## src/rtl/ion_sensor_request_arbiter.sv

```systemverilog
// ion_sensor_request_arbiter
// Collects per-stream request pulses into pending flags, grants one stream at
// a time round-robin and issues it as a valid/ready command to the ion sensor
// interface, then waits for cmd_done before issuing the next command.
// Optional feature macro: ISR_TIMEOUT_EN (adds a WAIT-state timeout counter).
module ion_sensor_request_arbiter #(
  parameter logic [15:0] timeout_cycles = 16'd50000
) (
  input  logic       clock,
  input  logic       reset,
  input  logic [7:0] stream_active,
  input  logic [7:0] i_s_request,
  input  logic       cmd_ready,
  input  logic       cmd_done,
  output logic       cmd_valid,
  output logic [2:0] cmd_stream,
  output logic [7:0] pending,
  output logic [7:0] overrun,
  output logic       busy,
  output logic       timeout
);

  typedef enum logic [1:0] {
    IDLE  = 2'd0,
    ISSUE = 2'd1,
    WAIT  = 2'd2
  } state_t;

  state_t     state_reg, state_next;
  logic [2:0] last_grant_reg, last_grant_next;
  logic       cmd_valid_reg, cmd_valid_next;
  logic [2:0] cmd_stream_reg, cmd_stream_next;
  logic [7:0] pending_reg, pending_next;
  logic [7:0] overrun_reg, overrun_next;
  logic       grant_take;
  logic       grant_found;
  logic [2:0] grant_idx;
  logic [7:0] grant_clear;

  // Round-robin search: first pending stream after last_grant, wrapping mod 8
  always_comb begin
    grant_found = 1'b0;
    grant_idx   = last_grant_reg;
    for (int i = 1; i <= 8; i++) begin
      if (!grant_found && pending_reg[last_grant_reg + 3'(i)]) begin
        grant_found = 1'b1;
        grant_idx   = last_grant_reg + 3'(i);
      end
    end
  end

  assign grant_clear = grant_take ? (8'b1 << grant_idx) : 8'b0;

  // Per-stream pending/overrun next state; a same-cycle request beats the
  // grant-clear and is not treated as an overrun of the stream being granted.
  generate
    for (genvar gi = 0; gi < 8; gi++) begin : g_stream
      assign pending_next[gi] = !stream_active[gi] ? 1'b0 :
                                i_s_request[gi]    ? 1'b1 :
                                grant_clear[gi]    ? 1'b0 : pending_reg[gi];
      assign overrun_next[gi] = !stream_active[gi] ? 1'b0 :
                                (overrun_reg[gi] |
                                 (i_s_request[gi] & pending_reg[gi] & ~grant_clear[gi]));
    end
  endgenerate

`ifdef ISR_TIMEOUT_EN
  logic [15:0] tmr_reg;
  logic        timeout_reg, timeout_next;
  logic        tmr_expire;

  assign tmr_expire = (tmr_reg + 16'd1) == timeout_cycles;

  // WAIT-state cycle counter, restarted whenever a command is accepted
  always_ff @(posedge clock) begin
    if (reset) begin
      tmr_reg <= 16'd0;
    end else if (state_reg == ISSUE && cmd_ready) begin
      tmr_reg <= 16'd0;
    end else if (state_reg == WAIT && !cmd_done) begin
      tmr_reg <= tmr_reg + 16'd1;
    end
  end

  // Registered single-cycle timeout pulse
  always_ff @(posedge clock) begin
    if (reset) timeout_reg <= 1'b0;
    else       timeout_reg <= timeout_next;
  end

  assign timeout = timeout_reg;
`else
  assign timeout = 1'b0;
`endif

  // FSM next-state and command outputs
  always_comb begin
    state_next      = state_reg;
    cmd_valid_next  = cmd_valid_reg;
    cmd_stream_next = cmd_stream_reg;
    last_grant_next = last_grant_reg;
    grant_take      = 1'b0;
`ifdef ISR_TIMEOUT_EN
    timeout_next    = 1'b0;
`endif
    case (state_reg)
      IDLE: begin
        if (grant_found) begin
          state_next      = ISSUE;
          cmd_valid_next  = 1'b1;
          cmd_stream_next = grant_idx;
          last_grant_next = grant_idx;
          grant_take      = 1'b1;
        end
      end
      ISSUE: begin
        // The command is never withdrawn once offered
        if (cmd_ready) begin
          state_next     = WAIT;
          cmd_valid_next = 1'b0;
        end
      end
      WAIT: begin
        if (cmd_done) begin
          state_next = IDLE;
        end
`ifdef ISR_TIMEOUT_EN
        else if (tmr_expire) begin
          state_next   = IDLE;
          timeout_next = 1'b1;
        end
`endif
      end
      default: begin
        state_next     = IDLE;
        cmd_valid_next = 1'b0;
      end
    endcase
  end

  // State, pointer, command and per-stream flag registers
  always_ff @(posedge clock) begin
    if (reset) begin
      state_reg      <= IDLE;
      last_grant_reg <= 3'd7;
      cmd_valid_reg  <= 1'b0;
      cmd_stream_reg <= 3'd0;
      pending_reg    <= 8'd0;
      overrun_reg    <= 8'd0;
    end else begin
      state_reg      <= state_next;
      last_grant_reg <= last_grant_next;
      cmd_valid_reg  <= cmd_valid_next;
      cmd_stream_reg <= cmd_stream_next;
      pending_reg    <= pending_next;
      overrun_reg    <= overrun_next;
    end
  end

  assign cmd_valid  = cmd_valid_reg;
  assign cmd_stream = cmd_stream_reg;
  assign pending    = pending_reg;
  assign overrun    = overrun_reg;
  assign busy       = (state_reg != IDLE);

endmodule

```

## config.mk

```make
export PLATFORM = asap7
export DESIGN_NAME = ion_sensor_request_arbiter
export DESIGN_NICKNAME = d
export VERILOG_FILES = /design/src/rtl/ion_sensor_request_arbiter.sv
export SDC_FILE = /design/constraint.sdc
export NUM_CORES = 1
export LEC_CHECK = 0
export BUFFER_PORTS_ARGS = -buffer_cell BUFx4_ASAP7_75t_R
export CELL_PAD_IN_SITES_DETAIL_PLACEMENT = 0
export CELL_PAD_IN_SITES_GLOBAL_PLACEMENT = 2
export CORE_AREA = 1 1 9.2 11.4
export CORNER = WC
export CTS_BUF_LIST = BUFx4_ASAP7_75t_R
export CTS_CLUSTER_SIZE = 12
export DETAILED_ROUTE_END_ITERATION = 10
export DIE_AREA = 0 0 10.2 12.4
export PLACE_DENSITY = 0.95
export SLEW_MARGIN = 0
export SYNTH_ARGS = -nofsm -noshare
export SYNTH_HDL_FRONTEND = slang
export SYNTH_SLANG_ARGS = --single-unit
```

## constraint.sdc

```tcl
# times in ps, capacitances in fF
create_clock -name clock -period 1250 [get_ports clock]
set_clock_uncertainty 5 [all_clocks]
set_input_delay 187.5 -clock clock [delete_from_list [all_inputs] [get_ports clock]]
set_output_delay 187.5 -clock clock [all_outputs]
set_load 0.5 [all_outputs]
```

Yosys cells after proc, flatten, opt, wreduce, memory -nomap -nowiden
Cells that the tools add are included.
W data, S select, Z words.

cells by class
  $add $sub $neg = 7
  $mul = 0
  div/mod/pow operators = 0
  order comparisons = 8
  equal/unequal tests = 5
  shift-type cells = 1
  mux-type cells = 58
  bitwise operators = 41
  reduce and logical (&&, ||, !) cells = 35

operators by type and width
  cell                   count
  $mux W1                36
  $lt A3 B4 Y1 const B   8
  $bmux W1 S3            8
  $mux W3                8
  $reduce_bool A2 Y1     9
  $not A1 Y1             17
  $and A1 B1 Y1          16
  $reduce_or A2 Y1       8
  $add A3 B3 Y3 const B  4
  $mux W8                1
  $or A1 B1 Y1           8
  $shl A1 B3 Y8 const A  1
  $logic_and A1 B1 Y1    7
  $logic_not A1 Y1       7
  $add A3 B2 Y3 const B  2
  $mux W2                3
  $ne A2 B2 Y1 const B   3
  $pmux W2 S3            1
  $reduce_and A3 Y1      2
  $add A3 B1 Y3 const B  1
  $pmux W1 S3            1
  $eq A2 B1 Y1 const B   1
  $eq A2 B2 Y1 const B   1
  $logic_not A2 Y1       1
  $reduce_and A2 Y1      1

storage, ports and cells
  register bits = 25
  latch bits = 0
  memory bits (writable) = 0
  memory bits (read-only) = 0
  output and inout bits = 22
  memories kept = 0

Longest topological paths before layout
Gate-level depths: netlist (run 1).

  depth after elaboration = 31
  depth in mapped cells = 14

Worst setup path after synthesis (run 1)
OpenSTA, ideal clock, no wires.

  path type = reg-to-reg
  from = reg last_grant_reg[1]
  to = reg overrun_reg[0] (netlist: overrun[0])
  arrival time = 677.3 ps
  data required time = 1,236.8 ps
  setup slack = 559.5 ps
  stages on the path, launching flop included = 14
  clock period less this slack = 690.5 ps
  path through = DFFHQNx1 -> BUFx12f -> AND2x4 -> XNOR2x1 -> OR3x1 -> AO221x1 -> BUFx6f -> OA211x2 -> OA211x2 -> OR5x1 -> BUFx6f -> OR3x1 -> AO32x1 -> BUFx3

on the way
  longest elaborated chain between the ends = 31
  elaborated cells between the ends (all ways) = 60
  those cells by class = add/sub: 7; shift: 1; mux: 35; bitwise: 3; reduce/logical: 14

RTL lines
  element                        RTL line  source
  start, declared                30        logic [2:0] last_grant_reg, last_grant_next;
  start signal, assigned         152       last_grant_reg <= last_grant_next;
  $add A3 B1 Y3                  45, 47
  $bmux W1 S3                    45        if (!grant_found && pending_reg[last_grant_reg + 3'(i)]) begin
  $mux W1 (implied by the code)  45
  $mux W1                        45
  $logic_not A1 Y1               45
  $logic_and A1 B1 Y1            45
  $mux W1                        45
  $logic_not A1 Y1               45
  (+15 left out)                 n/a
  $logic_and A1 B1 Y1            45
  $mux W1                        45
  $mux W1                        108       if (grant_found) begin
  $mux W1                        106       case (state_reg)
  $mux W8 (*)                    52        assign grant_clear = grant_take ? (8'b1 << grant_idx) : 8'b0;
  $not A1 Y1 (*)                 63        (i_s_request[gi] & pending_reg[gi] & ~grant_clear[gi]));
  $and A1 B1 Y1 (*)              63
  $or A1 B1 Y1 (*)               62        (overrun_reg[gi] |
  end signal, assigned           156       overrun_reg <= overrun_next;
  end, declared                  34        logic [7:0] overrun_reg, overrun_next;

Mark *: on every way between the ends. The rest lies on a longest branch, timed or not. The select of a mux whose other input is x is not followed.
A chain may end at the register's enable or synchronous reset.

Final worst setup path (run 1)
  from = reg last_grant_reg[0]
  to = reg pending_reg[5] (netlist: pending[5])

on the way
  longest elaborated chain between the ends = 29
  elaborated cells between the ends (all ways) = 58
  those cells by class = add/sub: 7; shift: 1; mux: 35; reduce/logical: 15

RTL lines
  element                                  RTL line  source
  $add A3 B1 Y3                            45, 47
  $bmux W1 S3                              45
  $mux W1 (implied by the code)            45
  $mux W1                                  45
  $logic_not A1 Y1                         45
  $logic_and A1 B1 Y1                      45
  $mux W1                                  45
  $logic_not A1 Y1                         45
  (+13 left out)                           n/a
  $mux W1                                  45
  $logic_not A1 Y1                         45
  $logic_and A1 B1 Y1                      45
  $mux W1                                  45
  $mux W1                                  108
  $mux W1                                  106
  $mux W8 (*)                              52
  $reduce_bool A2 Y1 (no source line) (*)  n/a
  end signal, assigned                     155       pending_reg <= pending_next;
  end, declared                            33        logic [7:0] pending_reg, pending_next;

Marks and branches as above.

==> results of run 1 <==
==> synth_stat cells, types with 3 or more instances <==
cell type and number:
AND2x2 7, AND3x1 12, AND4x1 5, AO211x2 4, AO21x1 8, AO221x1 3, AO22x1 3, AO32x1 11
AOI211x1 6, AOI21x1 6, BUFx12f 3, BUFx2 5, BUFx3 10, BUFx6f 4, DFFHQNx1 25, INVx1 33
NAND2x1 22, NOR2x1 7, NOR3x1 3, OA211x2 14, OA21x2 12, OAI21x1 3, OAI22x1 10, OR2x2 9
OR2x4 3, OR3x1 17, OR4x1 3, XNOR2x2 5
==> logic make-up after synthesis <==
group,count (synthesis),share of synthesized area [%]
compound gates,80,31.62
other cells,1,0.1361
simple gates,96,28.49
xor+xnor,8,4.083
flops,25,22.69
buf+inv,57,12.98
==> layer usage <==
layer / share of wire [%] / wire, µm / global-route usage, %
M2: 37 / 242 / 13.91
M3: 50 / 327 / 13.41
M4: 7.4 / 48 / 1.420
M5: 5.2 / 34 / 2.405
M6: 0 / 0 / 0
M7: 0 / 0 / 0
==> through the flow <==
stage	worst slack [ps]	utilization, %	area (µm²)	std cells	power, µW
final	467.2	43.57	36.45	368	168.1
after global routing	451.3	43.57	36.45	368	174.9
after CTS	473.6	43.57	36.45	368	168.5
after detailed placement	478.7	43.08	36.04	364	158.6
after global placement	488.2	43.08	36.04	364	159.3
after floorplan	559.5	-	32.13	267	147.8
==> cell type report <==
type	count	area (µm²)	share of cell area (%)
Inverter	35	1.560	4.280
Tap cell	76	2.216	6.080
Sequential cell	25	7.290	20.00
Tie cell	1	0.04374	0.1200
Multi-Input combinational cell	184	20.63	56.60
Clock buffer	4	0.4082	1.120
Timing Repair Buffer	43	4.301	11.80
==> critical path, cell delays in order, from the launching register on <==
cell      delay, ps
DFFHQNx1         79
BUFx2            83
AND2x4           59
XNOR2x1          49
OR3x1            62
AO221x1          89
OA211x2          74
OA211x2          52
OR5x1           111
OR3x1            63
AO32x1           47
==> power breakdown <==
part           total [µW]  internal [µW]  leakage (µW)  switching (µW)
combinational         130           60.0         0.364            69.7
clock                9.88           4.51       0.00660            5.36
sequential           28.1           24.7        0.0695            3.33
total                 168           89.2         0.440            78.4
==> worst max path at each step <==
stage                                 start    endpoint  slack [ps]  cells past startpoint
after floorplan           last_grant_reg[1]  overrun[0]         559                     13
after global placement    last_grant_reg[0]  overrun[5]         488                     10
after detailed placement  last_grant_reg[0]  overrun[4]         479                     10
after CTS                 last_grant_reg[0]  overrun[4]         474                     10
after global routing      last_grant_reg[0]  pending[5]         451                     10
final                     last_grant_reg[0]  pending[5]         467                     10
==> metrics.md, run 1 <==
| Metric | Value |
|---|---|
| Status | `completed` |
| GPL Wtd Cong | `just over 0.6` |
| Post-DRT Antenna Nets | `0` |
| Io pins | `42` |
| Vias in the first global route | `approximately 2,400` |
| Post-synth top area share | `between 20% and 30%` |
| Cell area after synthesis | `about 32 µm²` |
| Startpoint types | `flip-flop` |
| Worst Hold Class | `flip-flop to flip-flop` |
| CTS root buffer | `BUFx4` |
| Worst reg-to-reg setup slack | `between 400 and 500 ps` |
| Die extent in x | `10.20 µm` |
| Pins Over Slew Limit | `0` |
| Max cap viols | `0` |
| Maximum number of pins on one net before global-route repair | `28` |
| Initial DRC Count | `between 40 and 50` |
| Maximum vdd ir drop | `around 1200 µV` |
| Synth area leader | `DFFHQNx1` |
| Drt via density | `about 6.8` |
| Slew margin rel. | `around two fifths` |
| Nature of the critical path endpoint | `flip-flop` |
| Period utilisation layout | `62.62%` |
| YS warnings | `1` |
| Global-route usage over all layers | `between 6 and 7%` |
| Die Ht | `12.40 µm` |
| Hold depth | `1` |
| Final min period | `782.8 ps` |
| Area Growth Syn to Fin | `13.43%` |
| Via count | `~2,500` |
| Post-synth ARST share | `0%` |
| Total die area | `~130 µm²` |
| Count of cell types in the netlist | `38` |
| TritonCTS clock tree | `done` |
| PwrDens | `4612 nW/µm²` |
| Worst skew pair latency | `approximately 77 ps` |
| Clock-pin slew on the worst setup and hold paths | `about 40 ps` |
| Req. time, crit path | `~1300 ps` |
| CTS Buffer Depth | `2` |
| WL/cell | `1.772 µm` |
| Core Area | `between 80 and 90 µm²` |
| Cts hold-fix bufs | `0` |
| RR Endpoint | `pending[5]` |
| First-pass GRT wire length | `between 1000 and 1500 µm` |
| Slew @ Worst Pin | `197.4 ps` |
| Final Hold Fails | `0` |
| Reg2reg start | `last_grant_reg[0]` |
| CTS resizes | `0` |
| Number of port buffers | `40` |
| RSZ-0062 raised after global routing | `false` |
| Global route overflow | `0` |
| Total setup buffers inserted after CTS | `0` |
| WS Path Type | `flip-flop to flip-flop` |
| Final Setup Violations | `0` |
| Most frequent cells in the layout | `BUFx4 (44), INVx1 (33), DFFHQNx1 (25)` |
| Post-route DRC | `0` |
| H-tree depth | `1` |
| Rows | `38` |
| Hold path startpoint | `overrun[2]` |
| Max Fanout on Critical Path | `27` |
| CTS Buf Count | `3` |
| Area contributors post-synth | `DFFHQNx1 (23%), NAND2x1 (6.0%), OA211x2 (5.1%), OR3x1 (4.6%), OAI22x1 (4.5%)` |
| Hold EP | `overrun[2]` |
| Hold WS | `between 70 and 80 ps` |
| DR pass1 iterations | `3` |
| Routed WL | `around 650 µm` |
| Layout cell share with drive strength beyond 1 | `a little under two fifths` |
| # diodes | `0` |
| Crit path arrival time | `853 ps` |
| Post-synthesis sequential area ratio | `22.69%` |
| Most used DFF post-synth | `DFFHQNx1` |
| Most common cell after layout, fill and taps aside | `BUFx4` |
| Fin nets | `313` |
| Hpwl dp | `540.5 µm` |
| FILL cells | `around 430` |
| Leakage Power | `0.4398 µW` |
| Clock Sinks | `25` |
| Synthesized flop and latch total | `25` |
| Post-synth net total | `about 290` |
| R2R depth | `10` |
| FMAX | `1278 MHz` |
| Syn avg cell area | `between 0.1 and 0.15 µm²` |
| Mapped Cells | `around 270` |
| Setup TNS | `0 ps` |
| Initial Util | `between 30% and 40%` |
(Power assumes the default switching activity.)
==> run 2: changes to the inputs <==
- CORE_AREA: 1 1 9.2 11.4 -> 1 1 10 12.4
- DIE_AREA: 0 0 10.2 12.4 -> 0 0 11 13.4
- PLACE_DENSITY: 0.95 -> 0.88
- clock period: 1250 -> 634 ps (I/O delays scaled with it)
==> metrics.md, run 2 (same netlist as run 1, synthesis figures left out) <==
| Metric | Value |
|---|---|
| M4 WL post-DR | `44 µm (was 48 µm)` |
| Failing checks | `negative setup slack` |
| Pwr Total | `411.6 µW (was 168.1 µW)` |
| FILL cells | `520 (was 428)` |
| First-pass GRT wire length | `1175 µm (was 1046 µm)` |
| Final WS setup | `-22.97 ps (was 467.2 ps)` |
| Crit path arrival time | `727 ps (was 853 ps)` |
| Initial DRC Count | `17 (was 49)` |
| Clock Sinks | `25 (unchanged)` |
| # diodes | `0 (unchanged)` |
| CP delay by family, top | `compound AO/OA/AOI/OAI gates (was simple AND/OR/NAND/NOR gates)` |
| Worst reg-to-reg setup slack | `-23 ps (was 467 ps)` |
| Clock-pin slew on the worst setup and hold paths | `39 ps (was 40 ps)` |
| Nature of the critical path endpoint | `flip-flop (unchanged)` |
| WL M3 | `390 µm (was 327 µm)` |
| Final min period | `657.0 ps (was 782.8 ps)` |
| Maximum number of pins on one net before global-route repair | `28 (unchanged)` |
| M4 Use GR | `1.087% (was 1.420%)` |
| Global route overflow | `0 (unchanged)` |
| H-tree depth | `1 (unchanged)` |
| Most frequent cells in the layout | `BUFx2 (61), BUFx4 (44), INVx1 (32) (was BUFx4 (44), INVx1 (33), DFFHQNx1 (25))` |
| Buf+Inv Stages, Crit Path | `3 (was 1)` |
| Via count | `2,796 (was 2,497)` |
| Io pins | `42 (unchanged)` |
| Hpwl dp | `620.1 µm (was 540.5 µm)` |
| Startpoint types | `flip-flop (unchanged)` |
| Max cap viols | `0 (unchanged)` |
| RSZ-0062 raised after global routing | `true (was false)` |
| WL/cell | `1.646 µm (was 1.772 µm)` |
| CTS root buffer | `BUFx4 (unchanged)` |
| Clock share of power | `4.7% (was 5.9%)` |
| Final Hold Fails | `0 (unchanged)` |
| Post-DRT Antenna Nets | `0 (unchanged)` |
| Global-route usage over all layers | `6.156% (was 6.406%)` |
| M2 WL | `272 µm (was 242 µm)` |
| Grt M3 use | `13.94% (was 13.41%)` |
| Die extent in x | `11 µm (was 10.20 µm)` |
| P_sw | `173.6 µW (was 78.43 µW)` |
| Slew @ Worst Pin | `239.8 ps (was 197.4 ps)` |
| CTS Buffer Depth | `2 (unchanged)` |
| Req. time, crit path | `704 ps (was 1321 ps)` |
| Internal power | `237.5 µW (was 89.24 µW)` |
| GPL Wtd Cong | `0.5936 (was 0.6183)` |
| Reg2reg start | `last_grant_reg[1] (was last_grant_reg[0])` |
| WS Path Type | `flip-flop to flip-flop (unchanged)` |
| Hold path startpoint | `reset (was overrun[2])` |
| Worst skew pair latency | `78 ps (was 77 ps)` |
| Fin nets | `388 (was 313)` |
| Pins Over Slew Limit | `0 (unchanged)` |
| CTS Buf Count | `3 (unchanged)` |
| Layout cell share with drive strength beyond 1 | `52.59% (was 36.99%)` |
| Die Ht | `13.40 µm (was 12.40 µm)` |
| Vias in the first global route | `2,601 (was 2,356)` |
| TritonCTS clock tree | `done (unchanged)` |
| Total die area | `147.4 µm² (was 126.5 µm²)` |
| Most common cell after layout, fill and taps aside | `BUFx2 (was BUFx4)` |
| Drt via density | `6.227 (was 6.785)` |
| Worst path slowest cell | `DFFHQNx1 (was OR5x1)` |
| Comb pwr share | `82.3% (was 77.4%)` |
| Period utilisation layout | `103.6% (was 62.62%)` |
| CP startpoint | `last_grant_reg[1] (was last_grant_reg[0])` |
| Post-route DRC | `0 (unchanged)` |
| Number of port buffers | `40 (unchanged)` |
| PwrDens | `9551 nW/µm² (was 4612 nW/µm²)` |
| Core Area | `99.23 µm² (was 83.66 µm²)` |
| Leakage Power | `0.5691 µW (was 0.4398 µW)` |
| Maximum vdd ir drop | `2830 µV (was 1194 µV)` |
| Slew margin rel. | `25.08% (was 38.33%)` |
| DR pass1 iterations | `4 (was 3)` |
| Area Growth Syn to Fin | `34.12% (was 13.43%)` |
| CP most frequent cell | `OA211x2` |
| Cts hold-fix bufs | `0 (unchanged)` |
| M2 Usage GRT | `12.21% (was 13.91%)` |
| Initial Util | `32.38% (was 38.41%)` |
| Place WS | `-45.95 ps (was 478.7 ps)` |
| Switching part of the total | `42.17% (was 46.65%)` |
| Reg power frac | `13.0% (was 16.7%)` |
| Busiest grt layer | `M3 (was M2)` |
| Crit-path max cell delay | `100 ps (was 111 ps)` |
| Worst Hold Class | `primary input to flip-flop (was flip-flop to flip-flop)` |
| Cell breakdown of the critical path | `INVx2 > BUFx6f > OA211x2 > OA21x2 > OR4x1 > BUFx3 > OR4x2 > OA211x2 > XNOR2x2 > OR3x1 > AO32x1 (was BUFx2 > AND2x4 > XNOR2x1 > OR3x1 > AO221x1 > OA211x2 > OA211x2 > OR5x1 > OR3x1 > AO32x1)` |
| Max Fanout on Critical Path | `7 (was 27)` |
| Status | `complete, but fails checks (was completed)` |
| FMAX | `1522 MHz (was 1278 MHz)` |
| Routed WL | `739 µm (was 652 µm)` |
| Rows | `41 (was 38)` |
| Final Setup Violations | `15 (was 0)` |
==> run 2: cell count changes in the layout (fill, tap and decap cells not counted), sizes merged <==
cell  change
OR5       +1
BUF      +74
==> run 2: per-stage QoR <==
step	setup TNS (ps)	hold slack, ps	cells	util, %	instance area, µm²
3_5_place_dp	-645.4	72.26	431	41.43	41.12
6_report	-193.5	35.83	449	43.43	43.10
5_1_grt	-414.9	33.39	449	43.43	43.10
2_1_floorplan	-459.2	69.43	267	-	32.11
4_1_cts	-193.0	36.22	444	42.86	42.53
3_3_place_gp	-625.9	71.78	431	41.43	41.12
==> run 2: power by group through the flow <==
| stage | Combinational, µW | Sequential (µW) | Clock, µW |
|---|---|---|---|
| floorplan | 236 | 54.6 | 0 |
| CTS | 326 | 53.6 | 20.0 |
| detailed placement | 309 | 55.1 | 0 |
| global route | 353 | 53.9 | 21.0 |
| global placement | 309 | 55.1 | 0 |
| finish | 339 | 53.5 | 19.5 |
==> run 2: worst paths after layout <==
path,to,cells past startpoint
max reg2reg,pending[5],11
max,pending[5],11
min,state_reg[0],2
min reg2reg,overrun[7],1
==> run 2: worst reg2reg max path: cells and delay by family (launching register included) <==
family	cells	stage delay [ps]
and+or+nand+nor	3	179
AOI/OAI and AO/OA	4	215
DFF	1	100
buffers and inverters	3	106
xor gates and xnor gates	1	49
==> run 2: repair_timing <==
action | CTS | global route
resized for setup | 13 | 3
setup endpoints to repair | 20 | 20
cloned | 1 | 0
pin swaps | 5 | 8
setup buffers | 8 | 5
==> run 2: area by class of cell <==
cell class                 count  area [µm²]  area share [%]
inverter                      35       1.575           3.654
sequential                    25       7.290           16.91
tie                            1     0.04374          0.1015
timing repair buffer         117       10.40           24.12
multi-input combinational    185       21.00           48.71
tap                           82       2.391           5.548
clock buffer                   4      0.4082          0.9472
==> run 2: metal layers <==
metal  share of wire [%]  up-vias
M7                     0        -
M6                     0        0
M5                   4.1        0
M4                   6.0       31
M3                    53      123
M2                    37     1493
M1                     -     1149
==> run 3: changes to the inputs <==
- REMOVE_ABC_BUFFERS: default -> 1
==> metrics.md, run 3 (same netlist as run 1, synthesis figures left out) <==
| Metric | Value |
|---|---|
| Final Hold Fails | `0 (unchanged)` |
| WL/cell | `1.720 µm (was 1.646 µm)` |
| Req. time, crit path | `706 ps (was 704 ps)` |
| Maximum vdd ir drop | `2430 µV (was 2830 µV)` |
| M4 WL post-DR | `39 µm (was 44 µm)` |
| First-pass GRT wire length | `1215 µm (was 1175 µm)` |
| CTS root buffer | `BUFx4 (unchanged)` |
| Nature of the critical path endpoint | `flip-flop (unchanged)` |
| Initial Util | `32.38% (unchanged)` |
| Area Growth Syn to Fin | `31.85% (was 34.12%)` |
| Worst skew pair latency | `80 ps (was 78 ps)` |
| Final Util | `42.70% (was 43.43%)` |
| Clock-pin slew on the worst setup and hold paths | `44 ps (was 39 ps)` |
| Final Setup Violations | `19 (was 15)` |
| PwrDens | `9504 nW/µm² (was 9551 nW/µm²)` |
| Cell Area, Placed | `40.71 µm² (was 41.12 µm²)` |
| Startpoint types | `flip-flop (unchanged)` |
| CTS Buffer Depth | `2 (unchanged)` |
| H-tree depth | `1 (unchanged)` |
| FMAX | `1493 MHz (was 1522 MHz)` |
| M2 WL | `272 µm (unchanged)` |
| Core Area | `99.23 µm² (unchanged)` |
| Final min period | `670.0 ps (was 657.0 ps)` |
| DR pass1 iterations | `4 (unchanged)` |
| Status | `complete, but fails checks (unchanged)` |
| Max cap viols | `0 (unchanged)` |
| Fin nets | `378 (was 388)` |
| Slew margin rel. | `24.58% (was 25.08%)` |
| Worst Hold Class | `primary input to flip-flop (unchanged)` |
| Cell count after placement | `426 (was 431)` |
| Initial DRC Count | `43 (was 17)` |
| WL M3 | `417 µm (was 390 µm)` |
| Global route overflow | `0 (unchanged)` |
| Hpwl dp | `614.9 µm (was 620.1 µm)` |
| Most common cell after layout, fill and taps aside | `BUFx2 (unchanged)` |
| Routed WL | `755 µm (was 739 µm)` |
| Hold WS | `31.89 ps (was 35.83 ps)` |
| Post-route cell area | `42.37 µm² (was 43.10 µm²)` |
| Cts hold-fix bufs | `0 (unchanged)` |
| Die Ht | `13.40 µm (unchanged)` |
| Drt via density | `6.173 (was 6.227)` |
| Maximum number of pins on one net before global-route repair | `24 (was 28)` |
| WS Path Type | `flip-flop to flip-flop (unchanged)` |
| Number of port buffers | `40 (unchanged)` |
| Io pins | `42 (unchanged)` |
| Post-DRT Antenna Nets | `0 (unchanged)` |
| Total die area | `147.4 µm² (unchanged)` |
| RSZ-0062 raised after global routing | `true (unchanged)` |
| Crit path arrival time | `742 ps (was 727 ps)` |
| TritonCTS clock tree | `done (unchanged)` |
| Leakage Power | `0.5549 µW (was 0.5691 µW)` |
| Via count | `2,710 (was 2,796)` |
| # diodes | `0 (unchanged)` |
| Clock Sinks | `25 (unchanged)` |
| Final WS setup | `-35.96 ps (was -22.97 ps)` |
| Max Fanout on Critical Path | `13 (was 7)` |
| Slew @ Worst Pin | `241.4 ps (was 239.8 ps)` |
| GPL Wtd Cong | `0.5635 (was 0.5936)` |
| FILL cells | `519 (was 520)` |
| CTS Buf Count | `3 (unchanged)` |
| Post-route DRC | `0 (unchanged)` |
| Layout cell share with drive strength beyond 1 | `50.42% (was 52.59%)` |
| Most frequent cells in the layout | `BUFx2 (55), BUFx4 (43), INVx1 (32) (was BUFx2 (61), BUFx4 (44), INVx1 (32))` |
| Final Non-Filler Cells | `439 (was 449)` |
| Global-route usage over all layers | `6.324% (was 6.156%)` |
| Period utilisation layout | `105.7% (was 103.6%)` |
| Failing checks | `negative setup slack (unchanged)` |
| Rows | `41 (unchanged)` |
| Vias in the first global route | `2,705 (was 2,601)` |
| Die extent in x | `11 µm (unchanged)` |
| Pins Over Slew Limit | `0 (unchanged)` |
run 3: cell types whose count changed in the layout (fill, tap and decap cells not counted), sizes merged:
cell | previous run | this run
INV | 35 | 36
BUF | 121 | 110
run 3: critical path, stage by stage (launching register included):
cell and delay (ps):
DFFHQNx1 93, BUFx6f 44, NAND2x1 20, OA211x2 57, OR3x1 54, AO221x1 68
BUFx3 45, OR4x2 62, OA211x2 64, XNOR2x2 54, OR3x1 51, AO32x1 47
run 3: power breakdown:
part	switching (µW)	total, µW	leakage (µW)	internal [µW]
logic	158	330	0.479	171
registers	4.89	53.7	0.0695	48.7
clock network	11.9	19.3	0.00636	7.38
total	175	403	0.555	227
run 3: final timing paths:
kind | slack, ps | from | cells past startpoint | end
setup / recovery | -36 | last_grant_reg[0] | 11 | pending[4]
hold / removal | 32 | reset | 2 | state_reg[0]
setup reg to reg | -36 | last_grant_reg[0] | 11 | pending[4]
hold reg to reg | 72 | overrun[3] | 1 | overrun[3]
run 3: through the flow:
step	worst slack [ps]	TNS, ps	total power, µW
after detailed placement	-32.06	-453.6	363.1
final	-35.96	-411.6	402.7
after global routing	-49.43	-697.7	417.4
after global placement	-31.62	-450.3	362.7
after CTS	-28.36	-301.0	399.0
after floorplan	-181.7	-3621	269.4
run 3: routing by layer:
| layer | track usage, % | part of all wire [%] |
|---|---|---|
| M5 | 2.219 | 3.4 |
| M3 | 15.02 | 55 |
| M6 | 0 | 0 |
| M2 | 11.91 | 36 |
| M4 | 1.142 | 5.2 |
| M7 | 0 | 0 |
run 3: timing repair:
action,CTS,global route
setup buffers,7,0
resized for setup,17,2
pin swaps,12,3
gates cloned,2,0
setup endpoints to repair,20,21
run 3: final cells by class:
class,instances,area (µm²),share of cell area [%]
clock inverters,1,0.08748,0.2065
flip-flops and latches,25,7.290,17.21
clock buffers,3,0.3062,0.7226
well taps,82,2.391,5.643
multi-input cells,185,21.07,49.72
repair buffers,107,9.608,22.68
tie cells,1,0.04374,0.1032
inverters,35,1.575,3.716
